File: config.mk
export PLATFORM = ihp-sg13g2
export DESIGN_NAME = cpu_run_ctrl
export DESIGN_NICKNAME = d
export VERILOG_FILES = /design/src/rtl/cpu_run_ctrl.sv
export SDC_FILE = /design/constraint.sdc
export NUM_CORES = 1
export LEC_CHECK = 0
export BUFFER_PORTS_ARGS = -buffer_cell sg13g2_buf_4
export CAP_MARGIN = 40
export CORE_MARGIN = 24
export CORE_UTILIZATION = 40
export CTS_BUF_LIST = sg13g2_buf_16
export CTS_CLUSTER_DIAMETER = 60
export DETAILED_ROUTE_END_ITERATION = 10
export GPL_TIMING_DRIVEN = 0
export PLACE_DENSITY = 0.68
export SETUP_SLACK_MARGIN = 0.5
export SLEW_MARGIN = 0
export SYNTH_ARGS = -nofsm -noshare
export SYNTH_HDL_FRONTEND = slang
export SYNTH_SLANG_ARGS = --single-unit
File: constraint.sdc
create_clock -name clk -period 2.67 [get_ports clk]
set_clock_uncertainty 0.2 [all_clocks]
set_input_delay 0.534 -clock clk [delete_from_list [all_inputs] [get_ports clk]]
set_output_delay 0.534 -clock clk [all_outputs]
set_load 0.005 [all_outputs]
File: src/rtl/cpu_run_ctrl.sv
// Run/clock controller for the mu0 core: derives a one-cycle cpu_tick enable from the
// selected clock mode and tracks IDLE/RUN/HALT with the reason the core last stopped.
module cpu_run_ctrl #(
    parameter int CLK_DIV = 6318000,
    parameter int PC_W    = 16,
    parameter int STEP_W  = 16,
    parameter int CNT_W   = 32
) (
    input  logic              clk,
    input  logic              reset,
    input  logic [2:0]        mode,
    input  logic              start_tgl,
    input  logic              done,
    input  logic              step_req,
    input  logic [STEP_W-1:0] step_count,
    input  logic              bp_en,
    input  logic [PC_W-1:0]   bp_addr,
    input  logic [PC_W-1:0]   pc,
    output logic              cpu_tick,
    output logic              slow_clk,
    output logic              running,
    output logic [1:0]        halt_cause,
    output logic [CNT_W-1:0]  cycle_count
);

    localparam int DIV_W = (CLK_DIV > 1) ? $clog2(CLK_DIV) : 1;
    localparam logic [DIV_W-1:0] DIV_LAST = DIV_W'(CLK_DIV - 1);

    localparam logic [2:0] M_FAST   = 3'd1;
    localparam logic [2:0] M_SLOW   = 3'd2;
    localparam logic [2:0] M_MAN_LO = 3'd3;
    localparam logic [2:0] M_MAN_HI = 3'd4;
    localparam logic [2:0] M_STEP   = 3'd5;

    localparam logic [1:0] C_NONE = 2'd0;
    localparam logic [1:0] C_DONE = 2'd1;
    localparam logic [1:0] C_BP   = 2'd2;
    localparam logic [1:0] C_STEP = 2'd3;

    typedef enum logic [1:0] {
        ST_IDLE = 2'd0,
        ST_RUN  = 2'd1,
        ST_HALT = 2'd2
    } state_t;

    state_t             state_q, state_d;
    logic               start_q;
    logic [2:0]         mode_q;
    logic [DIV_W-1:0]   div_q, div_d;
    logic               slow_clk_q, slow_clk_d, slow_src_s;
    logic [STEP_W-1:0]  remaining_q, remaining_d;
    logic               bp_armed_q, bp_armed_d;
    logic               left_step_q, left_step_d;
    logic               cpu_tick_q, cpu_tick_d;
    logic [1:0]         halt_cause_q, halt_cause_d;
    logic [CNT_W-1:0]   cycle_count_q, cycle_count_d;
    logic               running_q;

    logic               mode_chg_s, step_mode_s, raw_edge_s;
    logic               start_entry_s, step_entry_s, halt_s;
    logic [1:0]         cause_s;

    // Raw-edge source: per-mode virtual clock level and divider.
    always_comb begin
        mode_chg_s  = (mode != mode_q);
        step_mode_s = (mode == M_STEP);
        div_d       = '0;
        slow_src_s  = 1'b0;
        raw_edge_s  = 1'b0;
        if (step_mode_s) begin
            raw_edge_s = (state_q == ST_RUN) && (remaining_q != '0);
        end else if (mode_chg_s) begin
            slow_src_s = (mode == M_MAN_HI);
            raw_edge_s = slow_src_s & ~slow_clk_q;
        end else begin
            case (mode)
                M_FAST: begin
                    slow_src_s = ~slow_clk_q;
                    raw_edge_s = ~slow_clk_q;
                end
                M_SLOW: begin
                    if (div_q == DIV_LAST) begin
                        div_d      = '0;
                        slow_src_s = ~slow_clk_q;
                        raw_edge_s = ~slow_clk_q;
                    end else begin
                        div_d      = div_q + DIV_W'(1);
                        slow_src_s = slow_clk_q;
                    end
                end
                M_MAN_LO: slow_src_s = 1'b0;
                M_MAN_HI: begin
                    slow_src_s = 1'b1;
                    raw_edge_s = ~slow_clk_q;
                end
                default: slow_src_s = 1'b0;
            endcase
        end
    end

    // Run-state next values: entry, halt priority, tick issue and step budget.
    always_comb begin
        start_entry_s = (state_q != ST_RUN) && !step_mode_s && (start_tgl != start_q);
        step_entry_s  = (state_q != ST_RUN) && step_mode_s && step_req && (step_count != '0);

        halt_s  = 1'b0;
        cause_s = C_NONE;
        if (state_q == ST_RUN) begin
            if (done) begin
                halt_s  = 1'b1;
                cause_s = C_DONE;
            end else if (bp_en && bp_armed_q && (pc == bp_addr)) begin
                halt_s  = 1'b1;
                cause_s = C_BP;
            end else if ((step_mode_s || left_step_q) && (remaining_q == '0)) begin
                halt_s  = 1'b1;
                cause_s = C_STEP;
            end else begin
                halt_s  = 1'b0;
            end
        end else begin
            halt_s = 1'b0;
        end

        cpu_tick_d = (state_q == ST_RUN) && raw_edge_s && !halt_s;
        slow_clk_d = step_mode_s ? cpu_tick_d : slow_src_s;

        // A burst cut short by leaving STEP must still report an exhausted budget.
        left_step_d = (state_q == ST_RUN) && (mode_q == M_STEP) && !step_mode_s;

        if (step_entry_s) begin
            remaining_d = step_count;
        end else if (start_entry_s || left_step_d) begin
            remaining_d = '0;
        end else if (step_mode_s && raw_edge_s) begin
            remaining_d = remaining_q - STEP_W'(1);
        end else begin
            remaining_d = remaining_q;
        end

        state_d       = state_q;
        halt_cause_d  = halt_cause_q;
        cycle_count_d = cycle_count_q;
        bp_armed_d    = bp_armed_q;
        case (state_q)
            ST_RUN: begin
                if (halt_s) begin
                    state_d      = ST_HALT;
                    halt_cause_d = cause_s;
                end else if (cpu_tick_d) begin
                    cycle_count_d = cycle_count_q + CNT_W'(1);
                    bp_armed_d    = 1'b1;
                end else begin
                    state_d = ST_RUN;
                end
            end
            ST_IDLE, ST_HALT: begin
                if (start_entry_s || step_entry_s) begin
                    state_d       = ST_RUN;
                    halt_cause_d  = C_NONE;
                    cycle_count_d = '0;
                    bp_armed_d    = 1'b0;
                end else begin
                    state_d = state_q;
                end
            end
            default: state_d = ST_IDLE;
        endcase
    end

    // State and registered outputs; start_q/mode_q track inputs even in reset.
    always_ff @(posedge clk) begin
        if (reset) begin
            state_q       <= ST_IDLE;
            start_q       <= start_tgl;
            mode_q        <= mode;
            div_q         <= '0;
            slow_clk_q    <= 1'b0;
            remaining_q   <= '0;
            bp_armed_q    <= 1'b0;
            left_step_q   <= 1'b0;
            cpu_tick_q    <= 1'b0;
            halt_cause_q  <= C_NONE;
            cycle_count_q <= '0;
            running_q     <= 1'b0;
        end else begin
            state_q       <= state_d;
            start_q       <= start_tgl;
            mode_q        <= mode;
            div_q         <= div_d;
            slow_clk_q    <= slow_clk_d;
            remaining_q   <= remaining_d;
            bp_armed_q    <= bp_armed_d;
            left_step_q   <= left_step_d;
            cpu_tick_q    <= cpu_tick_d;
            halt_cause_q  <= halt_cause_d;
            cycle_count_q <= cycle_count_d;
            running_q     <= (state_d == ST_RUN);
        end
    end

    assign cpu_tick    = cpu_tick_q;
    assign slow_clk    = slow_clk_q;
    assign running     = running_q;
    assign halt_cause  = halt_cause_q;
    assign cycle_count = cycle_count_q;

endmodule

Yosys cells after proc, flatten, opt, wreduce, memory -nomap -nowiden --
Index checks and enable logic that the tools add are counted.
Storage, ports and cells: bits in registers 84
Cells by class: add/sub/neg operators 3, equality and inequality tests 18, multiplexer cells 33, bitwise logic cells 3, reductions and logical operators 30
Operators with widths (number):
- 32-bit 2-to-1 mux | 3
- 32-bit case mux with 2 select lines | 1
- 16-bit 2-to-1 mux | 3
- 32-bit by 1-bit adder with 32-bit output (second input constant) | 1
- 16-bit nonzero test | 2
- 23-bit by 1-bit adder with 23-bit output (second input constant) | 1
- 23-bit == test (second input constant) | 1
- 16-bit == test | 1
- 16-bit zero test | 1
- 2-bit 2-to-1 mux | 8
- 16-bit by 1-bit subtractor with 16-bit output (second input constant) | 1
- 1-bit logical AND | 14
- 1-bit 2-to-1 mux | 13
- 3-bit == test (second input constant) | 3
- 2-bit inequality test (second input constant) | 4
- 2-bit case mux with 2 select lines | 2
- 5-bit OR reduction | 1
- 2-bit by 1-bit == test with 1-bit output (second input constant) | 2
- 4-bit inequality test (second input constant) | 1
- 1-bit case mux with 2 select lines | 2
- 4-bit AND reduction | 1
- 2-bit OR reduction | 2
- 3-bit by 1-bit == test with 1-bit output (second input constant) | 1
- 3-bit by 2-bit == test with 1-bit output (second input constant) | 1
- 13 further kinds | 17

Longest topological paths before layout --
Gate-level depths: netlist of the first run.
depth after elaboration 13, gate-level depth with buffers 13

Worst setup path after synthesis of the first run --
OpenSTA, ideal clock, no wires.
path kind input-to-reg, from in step_count[7], to reg remaining_q[2], arrival time 1609 ps, data required time 2345 ps, setup slack 736 ps, stages 10, buffers on the path 3, path through nor4_1 nand4_1 and2_1 buf_1 a21oi_1 nand2b_1 buf_2 buf_2 o21ai_1 a21oi_1
On the way: cells in the longest elaborated chain, start to end 3, elaborated cells on any way between the ends 4, classes of those cells mux: 1; reduce/logical: 3
RTL lines:
- start: declaration | RTL line 15 | input logic [STEP_W-1:0] step_count,
- 16-bit nonzero test (*) | RTL line 104 | step_entry_s = (state_q != ST_RUN) && step_mode_s && step_req && (step_count != '0);
- 1-bit logical AND (*) | RTL line 104
- 3-bit nonzero test (no source line) / 16-bit 2-to-1 mux (equally long branches)
- end signal: assignment | RTL line 192 | remaining_q <= remaining_d;
- end: declaration | RTL line 51 | logic [STEP_W-1:0] remaining_q, remaining_d;
Every way passes the cells marked *; elsewhere a longest branch is shown, timed or not. A chain may end at the register's enable or synchronous reset.

Worst setup path in the final report of the first run --
from in step_count[15], to reg remaining_q[7]
The elaborated chain is that of the path after synthesis.

==> metrics.cfg, run 1 <==
[run_status]
outcome=finished with violations
violations=fanout limit

[worst_setup_path]
startpoint=step_count[15]
r2r-end=cycle_count[31]
worst-path-max-fanout=8
regToRegStartpoint=cycle_count[1]
critPathCaptureType=register
cp.arrival_ps=1970
r2r_cells=11
startpoint_type=input pin
rrSetupSlack_ps=600
critPathKind=in -> reg
cp.required_ps=2560

[clock_tree]
cts_root_buf=buf_16
path_clk_slew_ps=20
clk_path_buf_depth=2
cts_num_sinks=83
hold_buffers=0
numCtsBuffers=17
clock_latency_ps=220
htreeDepth=4
cts_tree=done

[synthesis]
yosysUniqueCellTypes=35
synth-simple-area-share=0.281
syn_area_per_cell_sq_um=15.5
synthMuxAreaShare=0.00817
ys_seq_elements=83
yosysWarnings=1
synth_comb_area_leader=simple AND/OR/NAND/NOR gates
synth_flop_cell=dfrbpq_1
synth_xor_area_frac=0.0703
synth-compound-area-share=0.128
yosysSeqAreaShare=0.458
synth_cells=574
syn_area_sq_um=8890

[power]
powerDensity_nw_per_um2=286
switching_share=0.179
netSwitchingPower_mw=0.616
ir_drop_mv=6.28
intPower_mw=2.83
p_seq_frac=0.509
p_comb_frac=0.101
p_leak_nw=672
clkPwrFrac=0.391

[final_layout]
area_growth_syn_to_layout_pct=35.4
final_common_cell=buf_4
n_fill_cell=1140
stdcell_count=814
nets=860
fin_util=0.563
final_layout_size_suffix_gt1_frac=0.188
mostFrequentLayoutCells=102 x buf_4, 83 x dfrbpq_1, 83 x tiehi, 51 x nor2_1, 41 x buf_1
insertedDiodeCount=0

[sta]
hold_viol_final=0
fin_crit_ps=2080
timing.final.crit_share=0.780
relSlewSlack=0.881
setup_tns_ps=0
tightest_slew_ps=299
maxSlewViolCount=0
fmax_ghz=0.480
drv_fanout=1
setup_viol=0
rsz0062_at_grt=no

[global_route]
grt_pass1_wl_microns=29800
antenna_found_initial=0
grt_pass1_vias=4516
grtUsageTotal=0.0665
grt_max_degree=17
overflow=0

[placement]
dp_cells=767
port_buffers=92
hpwl_microns=15400
gp_congestion=0.512

[die]
core_sq_um=21400
chipWidth_microns=197
rows=38
start_util=0.416
fp.dieH_microns=197
dieArea_sq_um=38800
num_io_pins=94
tap_cells=0

[hold_path]
worst_hold_path.num_cells=2
worstHoldStart=bp_armed_q
holdPathEnd=bp_armed_q
hold_path.class=reg -> reg

[detailed_routing]
ant_nets=0
wl_metal4_microns=609
remaining_drc_errors=0
routed-wl-metal3_microns=7540
viasPerCell=5.67
initialDrtViolationCount=291
dr.pass1.iters=5
num_vias=4619
wire_per_inst_microns=23.6
wl_metal2_microns=11100
routed_wl_microns=19200

[flow_run]
max_cap_viol_count=0

-- worst max-delay path by stage --
stage / endpoint / slack, ps / cells after the start
finish: remaining_q[7] / 590 / 13
detailed placement: cycle_count[18] / 40 / 14
global route: cycle_count[31] / 480 / 11
global placement: remaining_q[7] / 260 / 11
floorplan: remaining_q[2] / 740 / 10
CTS: cycle_count[23] / 520 / 15
-- what timing repair did --
item                       4_1_cts  5_1_grt
pin swaps                        4        8
setup buffers                    6       11
setup endpoints to repair       31       34
gates resized for setup         12       12
-- final cells by class --
class / instances / area (sq um) / area share
sequential: 83 / 4070 / 0.338
clock inverter: 13 / 70.8 / 0.00588
inverter: 26 / 147 / 0.0122
tie: 83 / 602 / 0.0501
multi-input combinational: 429 / 4360 / 0.363
timing repair buffer: 128 / 1670 / 0.139
buffer: 35 / 341 / 0.0284
clock buffer: 17 / 771 / 0.0641
-- sequential cells by signal (all words and copies together), names as in the netlist --
signal	count
cycle_count	32
div_q	23
remaining_q	16
mode_q	3
halt_cause	2
bp_armed_q	1
cpu_tick	1
left_step_q	1
running	1
slow_clk	1
start_q	1
state_q	1
-- critical path, stage by stage --
cell,delay (ps)
buf_4,60
nor4_1,150
nand4_1,210
buf_1,110
and2_1,70
buf_1,100
a21oi_2,150
nand2b_1,90
buf_2,110
buf_2,110
buf_2,130
o21ai_1,100
a21oi_1,50
-- metal layers --
| metal | GRT usage | up-vias | part of all wire |
|---|---|---|---|
| Metal1 | - | 2455 | - |
| Metal3 | 0.0931 | 116 | 0.39 |
| Metal4 | 0.000568 | 0 | 0.032 |
| Metal2 | 0.182 | 2048 | 0.58 |
| Metal5 | 0 | - | 0 |
-- logic make-up after synthesis --
group,count (synthesis)
AOI/OAI and AO/OA,113
and+or+nand+nor,269
buffers and inverters,61
xor gates and xnor gates,43
muxes,4
other,1
DFF,83
-- through the flow --
| step | setup slack (ps) | power [mW] | hold slack, ps | instance area (sq um) |
|---|---|---|---|---|
| floorplan | 736 | 1.96 | 77.8 | 9480 |
| global placement | 260 | 2.06 | 95.5 | 10800 |
| detailed placement | 39.3 | 2.08 | 102 | 11000 |
| CTS | 516 | 3.45 | 100 | 11900 |
| global route | 480 | 3.56 | 130 | 12000 |
| finish | 586 | 3.44 | 102 | 12000 |
-- power by group through the flow --
stage,clock (mW),combinational [mW],sequential [mW]
floorplan,0,0.204,1.76
global placement,0,0.301,1.76
detailed placement,0,0.318,1.76
CTS,1.37,0.324,1.75
global route,1.43,0.380,1.75
finish,1.35,0.346,1.75
-- cell usage after synthesis, drive strengths merged (18+ instances only) --
library cell  number  area (sq um)
a21o              18           229
a21oi             41           377
buf               35           339
dfrbpq            83          4070
inv               26           147
nand2             36           261
nand2b            20           181
nand3             38           345
nand4             18           196
nor2              52           377
nor3              26           265
nor4              19           218
o21ai             37           336
xnor2             24           348
xor2              19           276
(Power assumes the default switching activity.)
==> inputs of run 2 (changes only) <==
ABC_AREA = 1   (was not set)
clock period = 2.02 ns   (was 2.67 ns; I/O delays follow)
==> run 2 against run 1 <==
Against the previous run: sequential cell count unchanged; sequential power increased by 34%; die area is 4.7% lower; core utilization increased by 21 points; the flow finishes with violations (fanout limit, setup timing); via count up 39%; synthesized cell count increased by 1.0%.
==> metrics.cfg, run 2 <==
[die]
num_io_pins=94  ; unchanged
start_util=0.414  ; -0.00174
chipWidth_microns=192  ; -2.4%
fp.dieH_microns=192  ; -2.4%
rows=37  ; -2.6%
dieArea_sq_um=37000  ; -4.7%
tap_cells=0  ; unchanged
core_sq_um=20100  ; -5.8%

[worst_setup_path]
critPathKind=reg -> reg
cp_common_cell=buf_2
slowest_stage=dfrbpq_2
slowest_delay_ps=200  ; about the same
cp.required_ps=1910  ; -650 ps
cp.arrival_ps=2750  ; +780 ps
critPathCaptureType=register
startpoint=cycle_count[2]
r2r_cells=31  ; +20
r2r-end=cycle_count[11]
rrSetupSlack_ps=-840  ; -1440 ps
worst-path-max-fanout=3  ; -5
startpoint_type=register
endpoint=cycle_count[11]
regToRegStartpoint=cycle_count[2]

[run_status]
outcome=finished with violations
violations=fanout limit, setup timing

[final_layout]
insertedDiodeCount=0  ; unchanged
fin_util=0.776  ; +0.213
final_layout_size_suffix_gt1_frac=0.334  ; +0.146
fin_area_sq_um=15600  ; +30%
area_growth_syn_to_layout_pct=87.4
mostFrequentLayoutCells=272 x buf_1, 92 x buf_4, 83 x tiehi, 71 x buf_2, 71 x dfrbpq_1
nets=1196  ; +39%
largest_reg_flops=32  ; unchanged
final_common_cell=buf_1
n_fill_cell=759  ; -33%

[detailed_routing]
viasPerCell=5.57  ; -1.8%
routed_wl_microns=29500  ; +53%
num_vias=6421  ; +39%
dr.pass1.iters=5  ; unchanged
wire_per_inst_microns=25.6  ; +8.4%
ant_nets=0  ; unchanged
initialDrtViolationCount=677  ; +130%
remaining_drc_errors=0  ; unchanged

[clock_tree]
numCtsBuffers=17  ; unchanged
path_clk_slew_ps=20  ; about the same
cts_root_buf=buf_16
clk_path_buf_depth=2  ; unchanged
cts_tree=done
clock_latency_ps=220  ; about the same
cts_num_sinks=83  ; unchanged
htreeDepth=4  ; unchanged

[synthesis]
netlist.area_leader.share=0.488  ; +0.0301
synth_flop_cell=dfrbpq_1
ys_seq_elements=83  ; unchanged
syn_area_sq_um=8340  ; -6.2%
yosysWarnings=1  ; unchanged
netlist_top_cells_count=83 x dfrbpq_1, 81 x nand2_1, 77 x inv_1
synth_area_leaders=dfrbpq_1 49%, nand2_1 7.1%, nor2_1 5.4%, a21oi_1 5.3%, inv_1 5.0%
yosysMostFrequentCell=dfrbpq_1
synth_cells=580  ; +1.0%
yosys.area.top_type=dfrbpq_1
yosysSeqAreaShare=0.488  ; +0.0301
syn_area_per_cell_sq_um=14.4  ; -7.1%
yosysUniqueCellTypes=30  ; -14%

[sta]
timing.final.crit_share=1.42
relSlewSlack=0.888  ; +0.00712
layout_setup_ws_ps=-843  ; -1430 ps
maxSlewViolCount=0  ; unchanged
drv_fanout=1  ; unchanged
rsz0062_at_grt=yes
setup_tns_ps=-33990  ; -33990 ps
setup_viol=74  ; +74
fin_crit_ps=2860
fmax_ghz=0.349
tightest_slew_ps=281  ; -17.9 ps
hold_viol_final=0  ; unchanged

[global_route]
use_metal2=0.267  ; +0.0843
grtUsageTotal=0.0965  ; +0.0300
busiest_layer=Metal2
use_metal4=0.0146  ; +0.0140
antenna_found_initial=0  ; unchanged
overflow=0  ; unchanged
grt_max_degree=17  ; unchanged
grt_pass1_vias=5769  ; +28%
grt_pass1_wl_microns=40100  ; +35%
metal3_usage=0.123  ; +0.0298

[power]
ir_drop_mv=7.59  ; +21%
p_leak_nw=447  ; -33%
powerDensity_nw_per_um2=334  ; +17%

[hold_path]
hold_path.class=in -> reg

[placement]
hpwl_microns=15200  ; -1.5%
placed_area_sq_um=10800  ; -1.2%
port_buffers=92  ; unchanged
gp_congestion=0.527  ; +3.1%

[flow_run]
max_cap_viol_count=0  ; unchanged

-- run 2: cell types whose count changed after synthesis, moves of 14 or more --
cell,before,now
nand2_1,36,81
inv_1,25,77
nand3_1,38,24
a21o_1,18,0
and2_1,17,3
xor2_1,19,4
-- run 2: final cells by class --
class	count	area, sq um	area share
Inverter	79	492	0.0315
Tie cell	83	602	0.0385
Sequential cell	83	4090	0.262
Buffer	21	426	0.0273
Multi-Input combinational cell	396	4190	0.268
Timing Repair Buffer	458	4980	0.319
Clock buffer	17	771	0.0493
Clock inverter	15	81.6	0.00522
-- run 2: layer usage --
metal | share of wire | wire length (microns)
Metal5 | 0.0013 | 39
Metal4 | 0.11 | 3120
Metal3 | 0.36 | 10500
Metal2 | 0.54 | 15800
-- run 2: timing repair --
action,in CTS,in global routing
gates resized for setup,109,141
endpoints found under the hold margin,0,0
setup buffers,280,67
setup endpoints to repair,78,78
hold buffers,0,0
pin swaps,53,65
-- run 2: worst min-delay path by stage --
stage	from	to	slack [ps]	cells after the start
2_1_floorplan	div_q[0]	div_q[0]	50	1
3_3_place_gp	div_q[0]	div_q[0]	50	1
3_5_place_dp	div_q[0]	div_q[0]	60	1
4_1_cts	start_tgl	start_q	70	1
5_1_grt	start_tgl	start_q	70	1
6_report	start_tgl	start_q	90	1
-- run 2: power breakdown --
part	switching, mW	internal, mW
clock network	0.591	1.24
logic	0.456	0.588
registers	0.0341	2.31
-- run 2: cell families after synthesis --
logic type	share of synthesized area
and+or+nand+nor	0.274
AOI/OAI and AO/OA	0.119
buffers and inverters	0.0731
DFF	0.488
xor gates and xnor gates	0.0453
other	0.000871
-- run 2: through the flow --
step | instances | hold slack, ps | total power, mW | setup WS, ps
after floorplan | 662 | 47.5 | 2.71 | -311
after global placement | 754 | 53.8 | 2.84 | -851
after detailed placement | 773 | 62.7 | 2.88 | -1020
after CTS | 1085 | 73.7 | 5.01 | -476
after global routing | 1152 | 69.7 | 5.36 | -922
final | 1152 | 85.7 | 5.21 | -843
-- run 2: critical path: cells and delay by family (launching register included) --
kind	cells	cell delay, ps
AO/OA/AOI/OAI	1	80
buffers and inverters	23	1600
flip-flops	1	200
AND/OR/NAND/NOR	7	640
==> inputs of run 3 (changes only) <==
CELL_PAD_IN_SITES_DETAIL_PLACEMENT = 2   (was not set)
CELL_PAD_IN_SITES_GLOBAL_PLACEMENT = 2   (was not set)
CORE_UTILIZATION = 35   (was 40)
PLACE_DENSITY = 0.88   (was 0.68)
==> run 3 against run 2 <==
Against the previous run: the flow now stops in clock tree synthesis; synthesized cell count unchanged; synthesized area is the same.
==> metrics.cfg, run 3 <==
[synthesis]
yosysUniqueCellTypes=30  ; unchanged
yosys.area.top_type=dfrbpq_1
netlist_top_cells_count=83 x dfrbpq_1, 81 x nand2_1, 77 x inv_1
yosysSeqAreaShare=0.488  ; unchanged
yosysMostFrequentCell=dfrbpq_1
netlist.area_leader.share=0.488  ; unchanged
syn_area_per_cell_sq_um=14.4  ; unchanged
synth_cells=580  ; unchanged
synth_area_leaders=dfrbpq_1 49%, nand2_1 7.1%, nor2_1 5.4%, a21oi_1 5.3%, inv_1 5.0%
syn_area_sq_um=8340  ; unchanged
synth_flop_cell=dfrbpq_1
yosysWarnings=1  ; unchanged
ys_seq_elements=83  ; unchanged

[die]
start_util=0.358  ; -0.0561
num_io_pins=94  ; unchanged
fp.dieH_microns=202  ; +5.2%
rows=40  ; +8.1%
chipWidth_microns=202  ; +5.2%

[clock_tree]
hold_buffers=0  ; unchanged
htreeDepth=4  ; unchanged
post_cts.repair.setup_buffers=367  ; +31%
clk_path_buf_depth=2  ; unchanged
cts_num_sinks=83  ; unchanged
cts_root_buf=buf_16
numCtsBuffers=17  ; unchanged
ctsResizeCount=116  ; +6.4%

[placement]
placed_area_sq_um=10800  ; unchanged
gp_congestion=0.522  ; -1.1%
port_buffers=92  ; unchanged
hpwl_microns=18500  ; +22%

[run_status]
error_line=[ERROR DPL-0033] detailed placement checks failed during check placement.
haltStage=clock tree synthesis
outcome=did not finish

run 3: cell counts after synthesis:
Identical to the previous run, type by type.
run 3: per-stage QoR:
step,cells,util,setup slack [ps],TNS [ps]
2_1_floorplan,662,-,-311,-6330
3_3_place_gp,754,0.458,-1020,-23260
3_5_place_dp,773,0.464,-1170,-44410
run 3: cells by family after synthesis:
logic type | count (synthesis) | share of synthesized area
simple gates | 267 | 0.274
compound gates | 103 | 0.119
buf+inv | 100 | 0.0731
flops | 83 | 0.488
xor+xnor | 26 | 0.0453
other cells | 1 | 0.000871
==> inputs of run 4 (changes only) <==
CELL_PAD_IN_SITES_DETAIL_PLACEMENT = not set   (was 2)
CELL_PAD_IN_SITES_GLOBAL_PLACEMENT = not set   (was 2)
CORE_UTILIZATION = 25   (was 35)
CTS_BUF_LIST = not set   (was sg13g2_buf_16)
CTS_CLUSTER_DIAMETER = not set   (was 60)
PLACE_DENSITY = not set   (was 0.88)
PLACE_DENSITY_LB_ADDON = 0.15   (was not set)
SETUP_SLACK_MARGIN = not set   (was 0.5)
==> run 4 against run 3 <==
Against the previous run: the flow now finishes, with violations (fanout limit, setup timing).
==> metrics.cfg, run 4 (same netlist as run 2, synthesis figures left out) <==
[placement]
dp_cells=773  ; unchanged
gp_congestion=0.531  ; +1.8%
port_buffers=92  ; unchanged
hpwl_microns=16300  ; -12%

[clock_tree]
cts_root_buf=buf_8
clock_latency_ps=310
path_clk_slew_ps=30
cts_tree=done
htreeDepth=4  ; unchanged
numCtsBuffers=17  ; unchanged
clk_path_buf_depth=2  ; unchanged
cts_num_sinks=83  ; unchanged

[final_layout]
final_common_cell=buf_1
nets=1052
final_layout_size_suffix_gt1_frac=0.312
largest_reg_flops=32
area_growth_syn_to_layout_pct=69.1
fin_util=0.435
insertedDiodeCount=0
mostFrequentLayoutCells=182 x buf_1, 93 x buf_4, 83 x tiehi, 75 x inv_1, 74 x dfrbpq_1
stdcell_count=1008

[die]
core_sq_um=32400
num_io_pins=94  ; unchanged
dieArea_sq_um=53200
chipWidth_microns=231  ; +14%
start_util=0.257  ; -0.101
tap_cells=0
rows=47  ; +18%
fp.dieH_microns=231  ; +14%

[sta]
tightest_slew_ps=280
drv_fanout=1
relSlewSlack=0.888
fmax_ghz=0.381
hold-worst-slack_ps=109
rsz0062_at_grt=yes
hold_viol_final=0
setup_viol=61
layout_setup_ws_ps=-602
timing.final.crit_share=1.30
fin_crit_ps=2620
maxSlewViolCount=0

[detailed_routing]
ant_nets=0
wire_per_inst_microns=24.1
remaining_drc_errors=0
num_vias=5195
dr.pass1.iters=4
initialDrtViolationCount=252
routed_wl_microns=24300
viasPerCell=5.15

[worst_setup_path]
worst-path-max-fanout=3
regToRegStartpoint=remaining_q[1]
rrSetupSlack_ps=-600
r2r-end=cycle_count[5]
cp.arrival_ps=2600
startpoint_type=register
slowest_delay_ps=180
critPathCaptureType=register
critPathKind=reg -> reg
r2r_cells=29
cp_common_cell=nor2_2
cp.required_ps=2000
slowest_stage=dfrbpq_2

[hold_path]
worst_hold_path.num_cells=2
hold_path.class=reg -> reg
worstHoldStart=remaining_q[15]
holdPathEnd=remaining_q[15]

[global_route]
grt_pass1_vias=5437
grt_pass1_wl_microns=37700
antenna_found_initial=0
grt_max_degree=17
overflow=0
grtUsageTotal=0.0621

[run_status]
outcome=finished with violations
violations=fanout limit, setup timing

[power]
ir_drop_mv=3.80
powerDensity_nw_per_um2=359
p_leak_nw=1240

[flow_run]
max_cap_viol_count=0

-- run 4: how the worst max path moves through the flow --
stage | startpoint | endpoint | slack (ps) | cells past startpoint
2_1_floorplan | cycle_count[1] | cycle_count[31] | -310 | 14
3_3_place_gp | cycle_count[1] | cycle_count[30] | -940 | 14
3_5_place_dp | remaining_q[0] | cycle_count[25] | -1080 | 26
4_1_cts | cycle_count[1] | cycle_count[28] | -500 | 17
5_1_grt | remaining_q[0] | cycle_count[25] | -740 | 29
6_report | remaining_q[1] | cycle_count[5] | -600 | 29
-- run 4: cell type report --
class | instances | area, sq um
buffer | 18 | 316
fill | 2026 | 18300
inverter | 79 | 483
multi-input combinational | 396 | 4140
sequential | 83 | 4080
clock buffer | 19 | 764
tie | 83 | 602
clock inverter | 13 | 70.8
timing repair buffer | 317 | 3640
-- run 4: where the power goes --
group          total [mW]  switching (mW)  internal, mW
clock network        1.78           0.566          1.22
registers            2.34          0.0324          2.31
logic               0.937           0.406         0.532
-- run 4: metal layers --
layer,GRT usage,share of wire,routed length (microns)
Metal2,0.161,0.55,13300
Metal3,0.0926,0.42,10100
Metal4,0.00217,0.036,866
Metal5,0,0,0
-- run 4: timing repair --
| action | in CTS | in global routing |
|---|---|---|
| hold buffers | 4 | 0 |
| resized for setup | 124 | 69 |
| hold endpoints to repair | 4 | 0 |
| cloned | 0 | 0 |
| setup endpoints to repair | 60 | 74 |
| setup buffers | 280 | 51 |
| pin swaps | 54 | 49 |
-- run 4: through the flow --
step           setup slack, ps  instance area [sq um]  power (mW)  setup TNS, ps
4_1_cts                   -496                  14200        5.08         -19960
3_3_place_gp              -936                  10600        2.84         -24290
3_5_place_dp             -1080                  10700        2.86         -40150
2_1_floorplan             -311                   9250        2.69          -6210
6_report                  -602                  14100        5.06         -26550
5_1_grt                   -736                  14100        5.27         -35150
-- run 4: critical path: cells and delay by family (launching register included) --
family,cells,cell delay (ps)
AOI/OAI and AO/OA,1,70
and+or+nand+nor,19,1410
DFF,1,180
buffers and inverters,9,650
